===== config.mk =====
export PLATFORM = ihp-sg13g2
export DESIGN_NAME = prog_counter
export DESIGN_NICKNAME = d
export VERILOG_FILES = /design/src/rtl/prog_counter.sv
export SDC_FILE = /design/constraint.sdc
export NUM_CORES = 1
export LEC_CHECK = 0
export BUFFER_PORTS_ARGS = -buffer_cell sg13g2_buf_2
export CAP_MARGIN = 40
export CORE_MARGIN = 20
export CORE_UTILIZATION = 64
export CTS_CLUSTER_DIAMETER = 50
export DETAILED_ROUTE_END_ITERATION = 6
export PLACE_DENSITY_LB_ADDON = 0.25
export SYNTH_ARGS = -nofsm -noshare
export SYNTH_HDL_FRONTEND = slang
export SYNTH_SLANG_ARGS = --single-unit

===== constraint.sdc =====
create_clock -name clk -period 3.28 [get_ports clk]
set_input_delay 0.656 -clock clk [delete_from_list [all_inputs] [get_ports clk]]
set_output_delay 0.656 -clock clk [all_outputs]
set_load 0.02 [all_outputs]

===== src/rtl/prog_counter.sv =====
`default_nettype none
// ============================================================================
//  Module      : prog_counter
//  Description : Programmable timebase / event counter. Provides enable,
//                synchronous load, up/down counting by STEP, programmable
//                terminal value (period), clock prescaler, a registered
//                one-cycle terminal-count pulse and a continuous or one-shot
//                mode with a sticky done flag.
//  Revision    : 1.0 - initial release
// ============================================================================
module prog_counter #(
    parameter int WIDTH = 24,
    parameter int STEP  = 1,
    parameter int PRE_W = 8
) (
    input  logic             clk,
    input  logic             reset,
    input  logic             en,
    input  logic             load,
    input  logic [WIDTH-1:0] load_val,
    input  logic             up,
    input  logic             oneshot,
    input  logic [WIDTH-1:0] period,
    input  logic [PRE_W-1:0] prescale,
    output logic [WIDTH-1:0] value,
    output logic             tc,
    output logic             done
);

    typedef enum logic [0:0] {
        ST_COUNT = 1'b0,
        ST_DONE  = 1'b1
    } state_t;

    // STEP in the counter width and in the one-bit-wider sum domain, so that
    // value+STEP can never silently wrap past the top of the range.
    localparam logic [WIDTH-1:0] C_STEP   = WIDTH'(STEP);
    localparam logic [WIDTH:0]   C_STEP_X = (WIDTH+1)'(STEP);

    state_t             state_q, state_d;
    logic [WIDTH-1:0]   value_q, value_d;
    logic [PRE_W-1:0]   pre_cnt_q, pre_cnt_d;
    logic               tc_q, tc_d;
    logic               done_q, done_d;

    logic               tick;
    logic [WIDTH:0]     sum;
    logic               terminal;

    // Prescaler: counts enabled cycles in COUNT and emits a tick every prescale+1.
    always_comb begin
        tick      = 1'b0;
        pre_cnt_d = pre_cnt_q;
        if (load) begin
            pre_cnt_d = '0;
        end else if (en && (state_q == ST_COUNT)) begin
            if (pre_cnt_q == prescale) begin
                pre_cnt_d = '0;
                tick      = 1'b1;
            end else begin
                pre_cnt_d = pre_cnt_q + PRE_W'(1);
            end
        end
    end

    // Terminal detection: up overflows past period, down would go below zero.
    always_comb begin
        sum      = {1'b0, value_q} + C_STEP_X;
        terminal = up ? (sum > {1'b0, period}) : (value_q < C_STEP);
    end

    // Next-state, value, pulse and done flag; load always beats a tick.
    always_comb begin
        state_d = state_q;
        value_d = value_q;
        tc_d    = 1'b0;
        done_d  = done_q;
        if (load) begin
            value_d = load_val;
            done_d  = 1'b0;
            state_d = ST_COUNT;
        end else if (tick) begin
            if (terminal) begin
                tc_d = 1'b1;
                if (oneshot) begin
                    done_d  = 1'b1;
                    state_d = ST_DONE;
                end else begin
                    value_d = up ? '0 : period;
                end
            end else if (up) begin
                value_d = sum[WIDTH-1:0];
            end else begin
                value_d = value_q - C_STEP;
            end
        end
    end

    // State register with asynchronous active-high reset.
    always_ff @(posedge clk or posedge reset) begin
        if (reset) begin
            state_q   <= ST_COUNT;
            value_q   <= '0;
            pre_cnt_q <= '0;
            tc_q      <= 1'b0;
            done_q    <= 1'b0;
        end else begin
            state_q   <= state_d;
            value_q   <= value_d;
            pre_cnt_q <= pre_cnt_d;
            tc_q      <= tc_d;
            done_q    <= done_d;
        end
    end

    assign value = value_q;
    assign tc    = tc_q;
    assign done  = done_q;

endmodule
`default_nettype wire


==> flow_summary.json, run 1 <==
{
  "status": "complete, no violations",
  "ctsHoldBuffers": 0,
  "crit_type": "flip-flop to flip-flop",
  "cts-root-buf": "buf_4",
  "fp.dieH_microns": 152,
  "p_int_uw": 834,
  "yosysTopAreaCell": "dfrbpq_1",
  "p_leak_nw": 228,
  "groute.usage.overall_pct": 11.6,
  "avgSynthCellArea_sq_um": 11.4,
  "rows": 28,
  "grt_pass1_vias": 5090,
  "grt_pass1_wl_microns": 32000,
  "core-area_sq_um": 11800,
  "post-route-min-period_ns": 3.06,
  "cts_buffers": 9,
  "h-tree-depth": 3,
  "rsz0062_at_grt": "false",
  "vias": 5536,
  "hold_viol": 0,
  "synth_area_sq_um": 7980,
  "start_util_pct": 67.7,
  "first_pass_iters": 4,
  "p_clk_share_pct": 19.0,
  "slew_violations": 0,
  "hold_ws_ns": 0.334,
  "diodes": 0,
  "drt_iter0_drc": 463,
  "min_path_type": "flip-flop to flip-flop",
  "synthMuxAreaShare_pct": 1.59,
  "ys_top_cells_by_area": "dfrbpq_1, o21ai_1, a21oi_1",
  "pwr-share-seq_pct": 52.2,
  "io_pins": 88,
  "area_growth_pct": 9.60,
  "cap_violations": 0,
  "antenna_left": 0,
  "io_buffers": 87,
  "required_ns": 3.37,
  "path_clk_slew_ns": 0.05,
  "cts_tree": "done",
  "arrival_ns": 3.15,
  "worst_pin_slew_ns": 0.553,
  "fin_skew_ns": 0.0122,
  "fp.dieArea_sq_um": 23000,
  "grt_max_degree": 9,
  "synth_comb_area_leader": "simple AND/OR/NAND/NOR gates",
  "max_freq_mhz": 327,
  "swShare_pct": 29.3,
  "regArea_sq_um": 1670,
  "drive_gt1_share_pct": 12.7,
  "vdd_ir_drop_max_mv": 2.43,
  "cp_max_fo": 8,
  "clockBufferDepth": 2,
  "setup_viol": 0,
  "p_sw_uw": 345,
  "yosysSeqAreaShare_pct": 20.9,
  "clock_latency_ns": 0.23,
  "routedWlPerCell_microns": 25.1,
  "syn_nets": 763,
  "drv_fanout": 0,
  "grt-ovfl-total": 0,
  "fill_cells": 607,
  "synth-compound-area-share_pct": 26.3,
  "nets": 866,
  "antenna_found_initial": 0,
  "taps": 0,
  "die_x_microns": 152,
  "synthXorXnorAreaFrac_pct": 4.00,
  "synthSimpleGateAreaFrac_pct": 35.2,
  "p_comb_share_pct": 28.8,
  "fin_setup_tns_ns": 0,
  "ctsResizeCount": 0,
  "cts_setup_buffers": 0,
  "period_share_pct": 93.2,
  "drt-total-wl_microns": 20300,
  "vias_per_cell": 6.85,
  "netlist.area_leader.share_pct": 20.9,
  "syn_inst": 701,
  "ys.warnings.count": 1,
  "cts.sink_count": 34,
  "relSlewSlack_pct": 77.9,
  "drc": 0,
  "synth_cell_types": 32,
  "dp_hpwl_microns": 16400,
  "worst_setup_path_start_kind": "flip-flop",
  "cp-startpoint": "value[7]",
  "multi_input_area_sq_um": 5350,
  "hold_start": "pre_cnt_q[7]",
  "place_congestion": 0.541,
  "power_density_nw_per_um2": 135,
  "ys_seq_elements": 34,
  "r2r-start": "value[7]",
  "critical_path.endpoint_type": "flip-flop"
}
## area by class of cell
class	count	share of cell area, %
timing repair buffer	158	15.0
sequential	34	19.1
inverter	46	2.86
multi-input combinational	555	61.2
clock buffer	9	1.49
clock inverter	6	0.374
## per-stage QoR
step	setup WS [ns]	total power [mW]	util, %	std cells	area [sq um]
2_1_floorplan	0.948	0.856	-	701	7980
3_3_place_gp	0.465	0.941	72.6	790	8550
3_5_place_dp	0.328	0.953	72.6	790	8550
4_1_cts	0.285	1.17	74.0	805	8720
5_1_grt	0.0317	1.23	74.2	808	8740
6_report	0.224	1.18	74.2	808	8740
## layer usage
layer   track usage, %  up-vias  wire length (microns)
Metal1               -     2684                      -
Metal2            29.9     2520                   9680
Metal3            17.7      325                   8930
Metal4           0.375        7                   1640
Metal5               0        -                     24
## placed cells by master, fill, tap and decap left out, drive strengths merged
cell and count:
nand2b 30, nand2 55, a21o 3, nand3 22
or2 14, or3 6, nand4 17, nor2b 29
and2 12, and4 6, dfrbpq 34, a22oi 35
nor4 15, inv 52, a21oi 76, xor2 2
mux2 7, nor2 77, a221oi 19, xnor2 20
nor3 18, and3 6, nand3b 2, o21ai 79
or4 5, buf 167
## sequential cells by signal, indices dropped and copies added (netlist names)
signal     cells
tc             1
pre_cnt_q      8
done           1
value         24
## cells in the mapped netlist
| cell | number |
|---|---|
| a21o_1 | 3 |
| a21oi_1 | 76 |
| a221oi_1 | 19 |
| a22oi_1 | 35 |
| and2_1 | 11 |
| and2_2 | 1 |
| and3_1 | 6 |
| and4_1 | 6 |
| buf_1 | 37 |
| buf_2 | 10 |
| buf_4 | 11 |
| buf_8 | 8 |
| dfrbpq_1 | 34 |
| inv_1 | 46 |
| mux2_1 | 7 |
| nand2_1 | 55 |
| nand2b_1 | 30 |
| nand3_1 | 22 |
| nand3b_1 | 2 |
| nand4_1 | 17 |
| nor2_1 | 76 |
| nor2_2 | 1 |
| nor2b_1 | 29 |
| nor3_1 | 18 |
| nor4_1 | 13 |
| nor4_2 | 2 |
| o21ai_1 | 79 |
| or2_1 | 14 |
| or3_1 | 6 |
| or4_1 | 5 |
| xnor2_1 | 20 |
| xor2_1 | 2 |
## worst paths after layout
kind	end	slack, ns	cells after the start
max	value[21]	0.22	14
min in group asynchronous	value[20]	0.73	2
max in group asynchronous	value[10]	1.93	4
max reg2reg	value[21]	0.22	14
min	pre_cnt_q[7]	0.33	2
min reg2reg	pre_cnt_q[7]	0.33	2
## critical path: stages, from the launching register on
cell,delay [ns]
dfrbpq_1,0.26
nand4_1,0.30
buf_1,0.19
nor4_2,0.34
buf_1,0.23
a21oi_1,0.11
or4_1,0.22
nand3_1,0.08
or3_1,0.12
o21ai_1,0.08
a221oi_1,0.22
nor2_2,0.13
o21ai_1,0.32
buf_2,0.22
a221oi_1,0.10
## power by group through the flow
stage / Combinational (mW) / Sequential, mW / Clock, mW
finish: 0.339 / 0.616 / 0.224
global route: 0.371 / 0.618 / 0.239
CTS: 0.333 / 0.615 / 0.224
detailed placement: 0.331 / 0.622 / 0
global placement: 0.321 / 0.620 / 0
floorplan: 0.232 / 0.624 / 0
## cells by family (layout without fill, tap and decap cells)
logic type,count (synthesis),count (layout)
compound gates,212,212
xor+xnor,22,22
mux,7,7
simple gates,314,314
buf+inv,112,219
flops,34,34
No activity file was read; power rests on OpenSTA's default activity.
==> run 2: changes to the inputs <==
--- a/config.mk
+++ b/config.mk
@@ -11,7 +11,8 @@
 export CORE_UTILIZATION = 64
 export CTS_CLUSTER_DIAMETER = 50
 export DETAILED_ROUTE_END_ITERATION = 6
-export PLACE_DENSITY_LB_ADDON = 0.25
+export GPL_TIMING_DRIVEN = 0
+export PLACE_DENSITY = 0.95
 export SYNTH_ARGS = -nofsm -noshare
 export SYNTH_HDL_FRONTEND = slang
 export SYNTH_SLANG_ARGS = --single-unit
==> flow_summary.json, run 2 (same netlist as run 1, synthesis figures left out) <==
{
  "post-route-min-period_ns": 3.10,
  "grt.busiest_layer": "Metal2",
  "mostFrequentLayoutCell": "buf_2",
  "r2r_slack_ns": 0.18,
  "final_cell_mix": "buf_2, buf_1, o21ai_1, a21oi_1, nor2_1",
  "antenna_found_initial": 0,
  "crit_top_cell": "buf_2",
  "p_leak_nw": 212,
  "crit_chain": "buf_8 > buf_1 > nand4_1 > buf_2 > nor4_2 > buf_8 > buf_2 > and2_2 > nand3_1 > buf_4 > xor2_1 > a221oi_1 > o21ai_1 > a221oi_1 > buf_2 > nor2_2 > o21ai_1 > buf_4 > buf_2 > a221oi_1",
  "metal2_usage_pct": 34.4,
  "fin_ws_ns": 0.176,
  "required_ns": 3.38,
  "grt_max_degree": 9,
  "power_density_nw_per_um2": 132,
  "arrival_ns": 3.20,
  "grt-ovfl-total": 0,
  "vdd_ir_drop_max_mv": 2.85,
  "status": "complete, no violations",
  "drive_gt1_share_pct": 15.9,
  "clockBufferDepth": 2,
  "rsz0062_at_grt": "false",
  "dp_hpwl_microns": 19300,
  "core-area_sq_um": 11800,
  "final_cells": 853,
  "fp.dieArea_sq_um": 23000,
  "io_pins": 88,
  "fin_skew_ns": 0.00925,
  "hold_viol": 0,
  "area_growth_pct": 16.9,
  "vias_per_cell": 7.05,
  "worst_setup_path_start_kind": "flip-flop",
  "nets": 911,
  "setup_viol": 0,
  "grt_pass1_wl_microns": 36900,
  "use_metal3_pct": 20.5,
  "worst_pin_slew_ns": 0.330,
  "relSlewSlack_pct": 86.8,
  "diodes": 0,
  "taps": 0,
  "slowest_delay_ns": 0.22,
  "path_clk_slew_ns": 0.05,
  "grt_pass1_vias": 5546,
  "dp_cells": 837,
  "routedWlPerCell_microns": 28.4,
  "slew_violations": 0,
  "hold_ws_ns": 0.344,
  "clock_latency_ns": 0.24,
  "grt_use_metal4_pct": 2.27,
  "crit_type": "flip-flop to flip-flop",
  "cts.sink_count": 34,
  "drt_iter0_drc": 755,
  "fp.dieH_microns": 152,
  "io_buffers": 84,
  "first_pass_iters": 5,
  "rows": 28,
  "start_util_pct": 67.7,
  "die_x_microns": 152,
  "cts_tree": "done",
  "critPathSlowestCell": "dfrbpq_1",
  "max_freq_mhz": 322,
  "cts_buffers": 9,
  "drt-total-wl_microns": 24300,
  "groute.usage.overall_pct": 13.8,
  "cts-root-buf": "buf_4",
  "antenna_left": 0,
  "min_path_type": "flip-flop to flip-flop",
  "drc": 0,
  "critical_path.endpoint_type": "flip-flop",
  "drv_fanout": 0,
  "dp_slack_ns": -0.0610,
  "place_congestion": 0.533,
  "h-tree-depth": 3,
  "final_core_util_pct": 79.1,
  "period_share_pct": 94.6,
  "cp_max_fo": 8,
  "largest_reg_flops": 24,
  "vias": 6015,
  "cap_violations": 0
}
run 2: changes by cell type in the layout (fill, tap and decap cells not counted), sizes merged:
cell | before | now
buf | 167 | 212
run 2: final timing paths:
| path | cells past startpoint | startpoint | to |
|---|---|---|---|
| min in group asynchronous | 3 | reset | value[22] |
| worst min register to register | 2 | pre_cnt_q[7] | pre_cnt_q[7] |
| worst max-delay path | 20 | value[3] | value[17] |
| worst min-delay path | 2 | pre_cnt_q[7] | pre_cnt_q[7] |
| worst max register to register | 20 | value[3] | value[17] |
| max in group asynchronous | 5 | reset | done |
run 2: final cells by class:
type | count | area [sq um]
multi-input combinational | 555 | 5370
clock inverter | 6 | 32.7
timing repair buffer | 137 | 1160
fill | 529 | 2470
sequential | 34 | 1670
buffer | 66 | 708
inverter | 46 | 250
clock buffer | 9 | 131
run 2: power breakdown:
group          switching, mW  total (mW)  internal [mW]
registers             0.0161       0.607          0.591
clock network          0.126       0.233          0.106
logic                  0.234       0.392          0.158
total                  0.376        1.23          0.855
run 2: through the flow:
stage / TNS [ns] / cell area (sq um) / total power [mW]
final: 0 / 9320 / 1.23
after CTS: 0 / 9290 / 1.22
after global routing: 0 / 9320 / 1.28
after floorplan: 0 / 7980 / 0.856
after detailed placement: -0.408 / 9120 / 0.991
after global placement: 0 / 8740 / 0.956
run 2: what timing repair did:
action | CTS | global route
hold buffers | 0 | 0
pin swaps | 1 | 2
endpoints found under the setup margin | 9 | 22
setup buffers | 1 | 0
resized for setup | 0 | 10
run 2: layer usage:
metal   vias up  wire length [microns]
Metal1     2781                      -
Metal2     2637                  10400
Metal3      570                  10200
Metal4       27                   3530
Metal5        -                    159
run 2: critical path, delay by kind of cell (launching register included):
| kind | cells | cell delay [ns] |
|---|---|---|
| xor gates and xnor gates | 1 | 0.10 |
| AOI/OAI and AO/OA | 5 | 0.69 |
| buffers and inverters | 9 | 1.22 |
| DFF | 1 | 0.22 |
| and+or+nand+nor | 5 | 0.75 |
==> run 3: changes to the inputs <==
--- a/config.mk
+++ b/config.mk
@@ -7,6 +7,7 @@
 export LEC_CHECK = 0
 export BUFFER_PORTS_ARGS = -buffer_cell sg13g2_buf_2
 export CAP_MARGIN = 40
+export CORE_ASPECT_RATIO = 1.1
 export CORE_MARGIN = 20
 export CORE_UTILIZATION = 64
 export CTS_CLUSTER_DIAMETER = 50
==> flow_summary.json, run 3 (same netlist as run 1, synthesis figures left out) <==
{
  "status": "complete, no violations",
  "critical_path.endpoint_type": "flip-flop",
  "crit_chain": "buf_8 > buf_1 > nand4_1 > buf_2 > buf_4 > buf_1 > nor2_1 > a22oi_1 > nor3_1 > nand2_1 > or4_1 > o21ai_1 > a221oi_1 > buf_2 > nor2_2 > buf_8 > buf_2 > a21oi_1 > a221oi_1",
  "fill_cells": 590,
  "slowest_delay_ns": 0.23,
  "hold_viol": 0,
  "fin_setup_tns_ns": 0,
  "final_cell_mix": "buf_2, buf_1, o21ai_1, nor2_1, a21oi_1",
  "cp_max_fo": 8,
  "pwr-share-seq_pct": 49.5,
  "crit_buf_inv": 8,
  "dp_hpwl_microns": 19300,
  "cts_buffers": 9,
  "required_ns": 3.36,
  "place_congestion": 0.532,
  "path_clk_slew_ns": 0.06,
  "io_buffers": 84,
  "antenna_left": 0,
  "crit_type": "flip-flop to flip-flop",
  "fin_ws_ns": 0.177,
  "nets": 911,
  "max_freq_mhz": 322,
  "p_comb_share_pct": 31.7,
  "fp.dieArea_sq_um": 23000,
  "swShare_pct": 30.3,
  "final_cells": 853,
  "post-route-min-period_ns": 3.10,
  "first_pass_iters": 5,
  "p_leak_nw": 221,
  "drt_iter0_drc": 715,
  "vdd_ir_drop_max_mv": 1.87,
  "min_path_type": "flip-flop to flip-flop",
  "period_share_pct": 94.6,
  "drv_fanout": 0,
  "drt-total-wl_microns": 23900,
  "arrival_ns": 3.18,
  "slew_violations": 0,
  "grt_pass1_vias": 5358,
  "io_pins": 88,
  "area_growth_pct": 16.5,
  "worst_setup_path_start_kind": "flip-flop",
  "diodes": 0,
  "dp_slack_ns": 0.0536,
  "crit_top_cell": "buf_2",
  "cts.sink_count": 34,
  "p_sw_uw": 371,
  "clock_latency_ns": 0.24,
  "vias": 6104,
  "fp.dieH_microns": 157,
  "groute.usage.overall_pct": 14.1,
  "power_density_nw_per_um2": 132,
  "grt_max_degree": 9,
  "largest_reg_flops": 24,
  "routedWlPerCell_microns": 28.0,
  "core-area_sq_um": 12000,
  "rsz0062_at_grt": "false",
  "worst_pin_slew_ns": 0.349,
  "taps": 0,
  "place_area_sq_um": 9120,
  "antenna_found_initial": 0,
  "critPathSlowestCell": "or4_1",
  "path_delay_family": "buffers and inverters",
  "p_clk_share_pct": 18.8,
  "finish.instance_area_sq_um": 9290,
  "cts_tree": "done",
  "rows": 30,
  "setup_viol": 0,
  "vias_per_cell": 7.16,
  "h-tree-depth": 3,
  "fin_skew_ns": 0.0164,
  "p_int_uw": 855,
  "clockBufferDepth": 2,
  "cts-root-buf": "buf_4",
  "mostFrequentLayoutCell": "buf_2",
  "grt-ovfl-total": 0,
  "relSlewSlack_pct": 86.1,
  "die_x_microns": 146,
  "dp_cells": 837,
  "grt_pass1_wl_microns": 36400,
  "drc": 0,
  "cap_violations": 0,
  "start_util_pct": 66.3,
  "drive_gt1_share_pct": 15.1
}
[run 3: changes by cell type in the layout (fill, tap and decap cells not counted)]
cell    delta
nor3_2     -1
nor4_1     +1
nor3_1     +1
nor2_1     +1
buf_1      +4
nor2_2     -1
nor4_2     -1
buf_2      -4
[run 3: repair_timing]
action	4_1_cts	5_1_grt
setup endpoints to repair	0	22
hold endpoints to repair	0	0
hold buffers	0	0
setup buffers	0	1
resized for setup	0	3
[run 3: worst paths after layout]
| kind | slack (ns) | endpoint | depth (start not counted) | start |
|---|---|---|---|---|
| max | 0.18 | value[2] | 19 | value[3] |
| min | 0.34 | pre_cnt_q[7] | 2 | pre_cnt_q[7] |
| max reg2reg | 0.18 | value[2] | 19 | value[3] |
| min reg2reg | 0.34 | pre_cnt_q[7] | 2 | pre_cnt_q[7] |
| max in group asynchronous | 2.03 | tc | 4 | reset |
| min in group asynchronous | 0.86 | value[23] | 3 | reset |
[run 3: through the flow]
step | power, mW | hold WS [ns] | util (%)
4_1_cts | 1.22 | 0.339 | 77.1
6_report | 1.23 | 0.341 | 77.2
2_1_floorplan | 0.856 | 0.300 | -
3_5_place_dp | 0.990 | 0.326 | 75.8
3_3_place_gp | 0.956 | 0.309 | 72.6
5_1_grt | 1.28 | 0.354 | 77.2
[run 3: cell type report]
class	instances	area, sq um	share of cell area, %
multi-input combinational	555	5350	57.6
buffer	66	708	7.62
inverter	46	250	2.69
sequential	34	1670	17.9
timing repair buffer	137	1150	12.4
clock buffer	9	131	1.41
clock inverter	6	32.7	0.351
[run 3: worst register-to-register path, delay by kind of cell, from the launching register on]
family / cells / stage delay [ns]
buf+inv: 8 / 1.04
compound gates: 5 / 0.67
flops: 1 / 0.21
simple gates: 6 / 1.02
[run 3: layer usage]
layer	track usage [%]	vias to the layer above	wire [microns]
Metal5	0	-	205
Metal4	3.35	37	3920
Metal3	19.8	573	9720
Metal2	35.7	2717	10000
Metal1	-	2777	-
[run 3: power by group through the flow]
stage                     Clock (mW)  Sequential (mW)  Combinational [mW]
after floorplan                    0            0.624               0.232
after global placement             0            0.612               0.344
after detailed placement           0            0.613               0.376
after CTS                      0.232            0.606               0.379
after global routing           0.248            0.609               0.419
final                          0.230            0.607               0.389
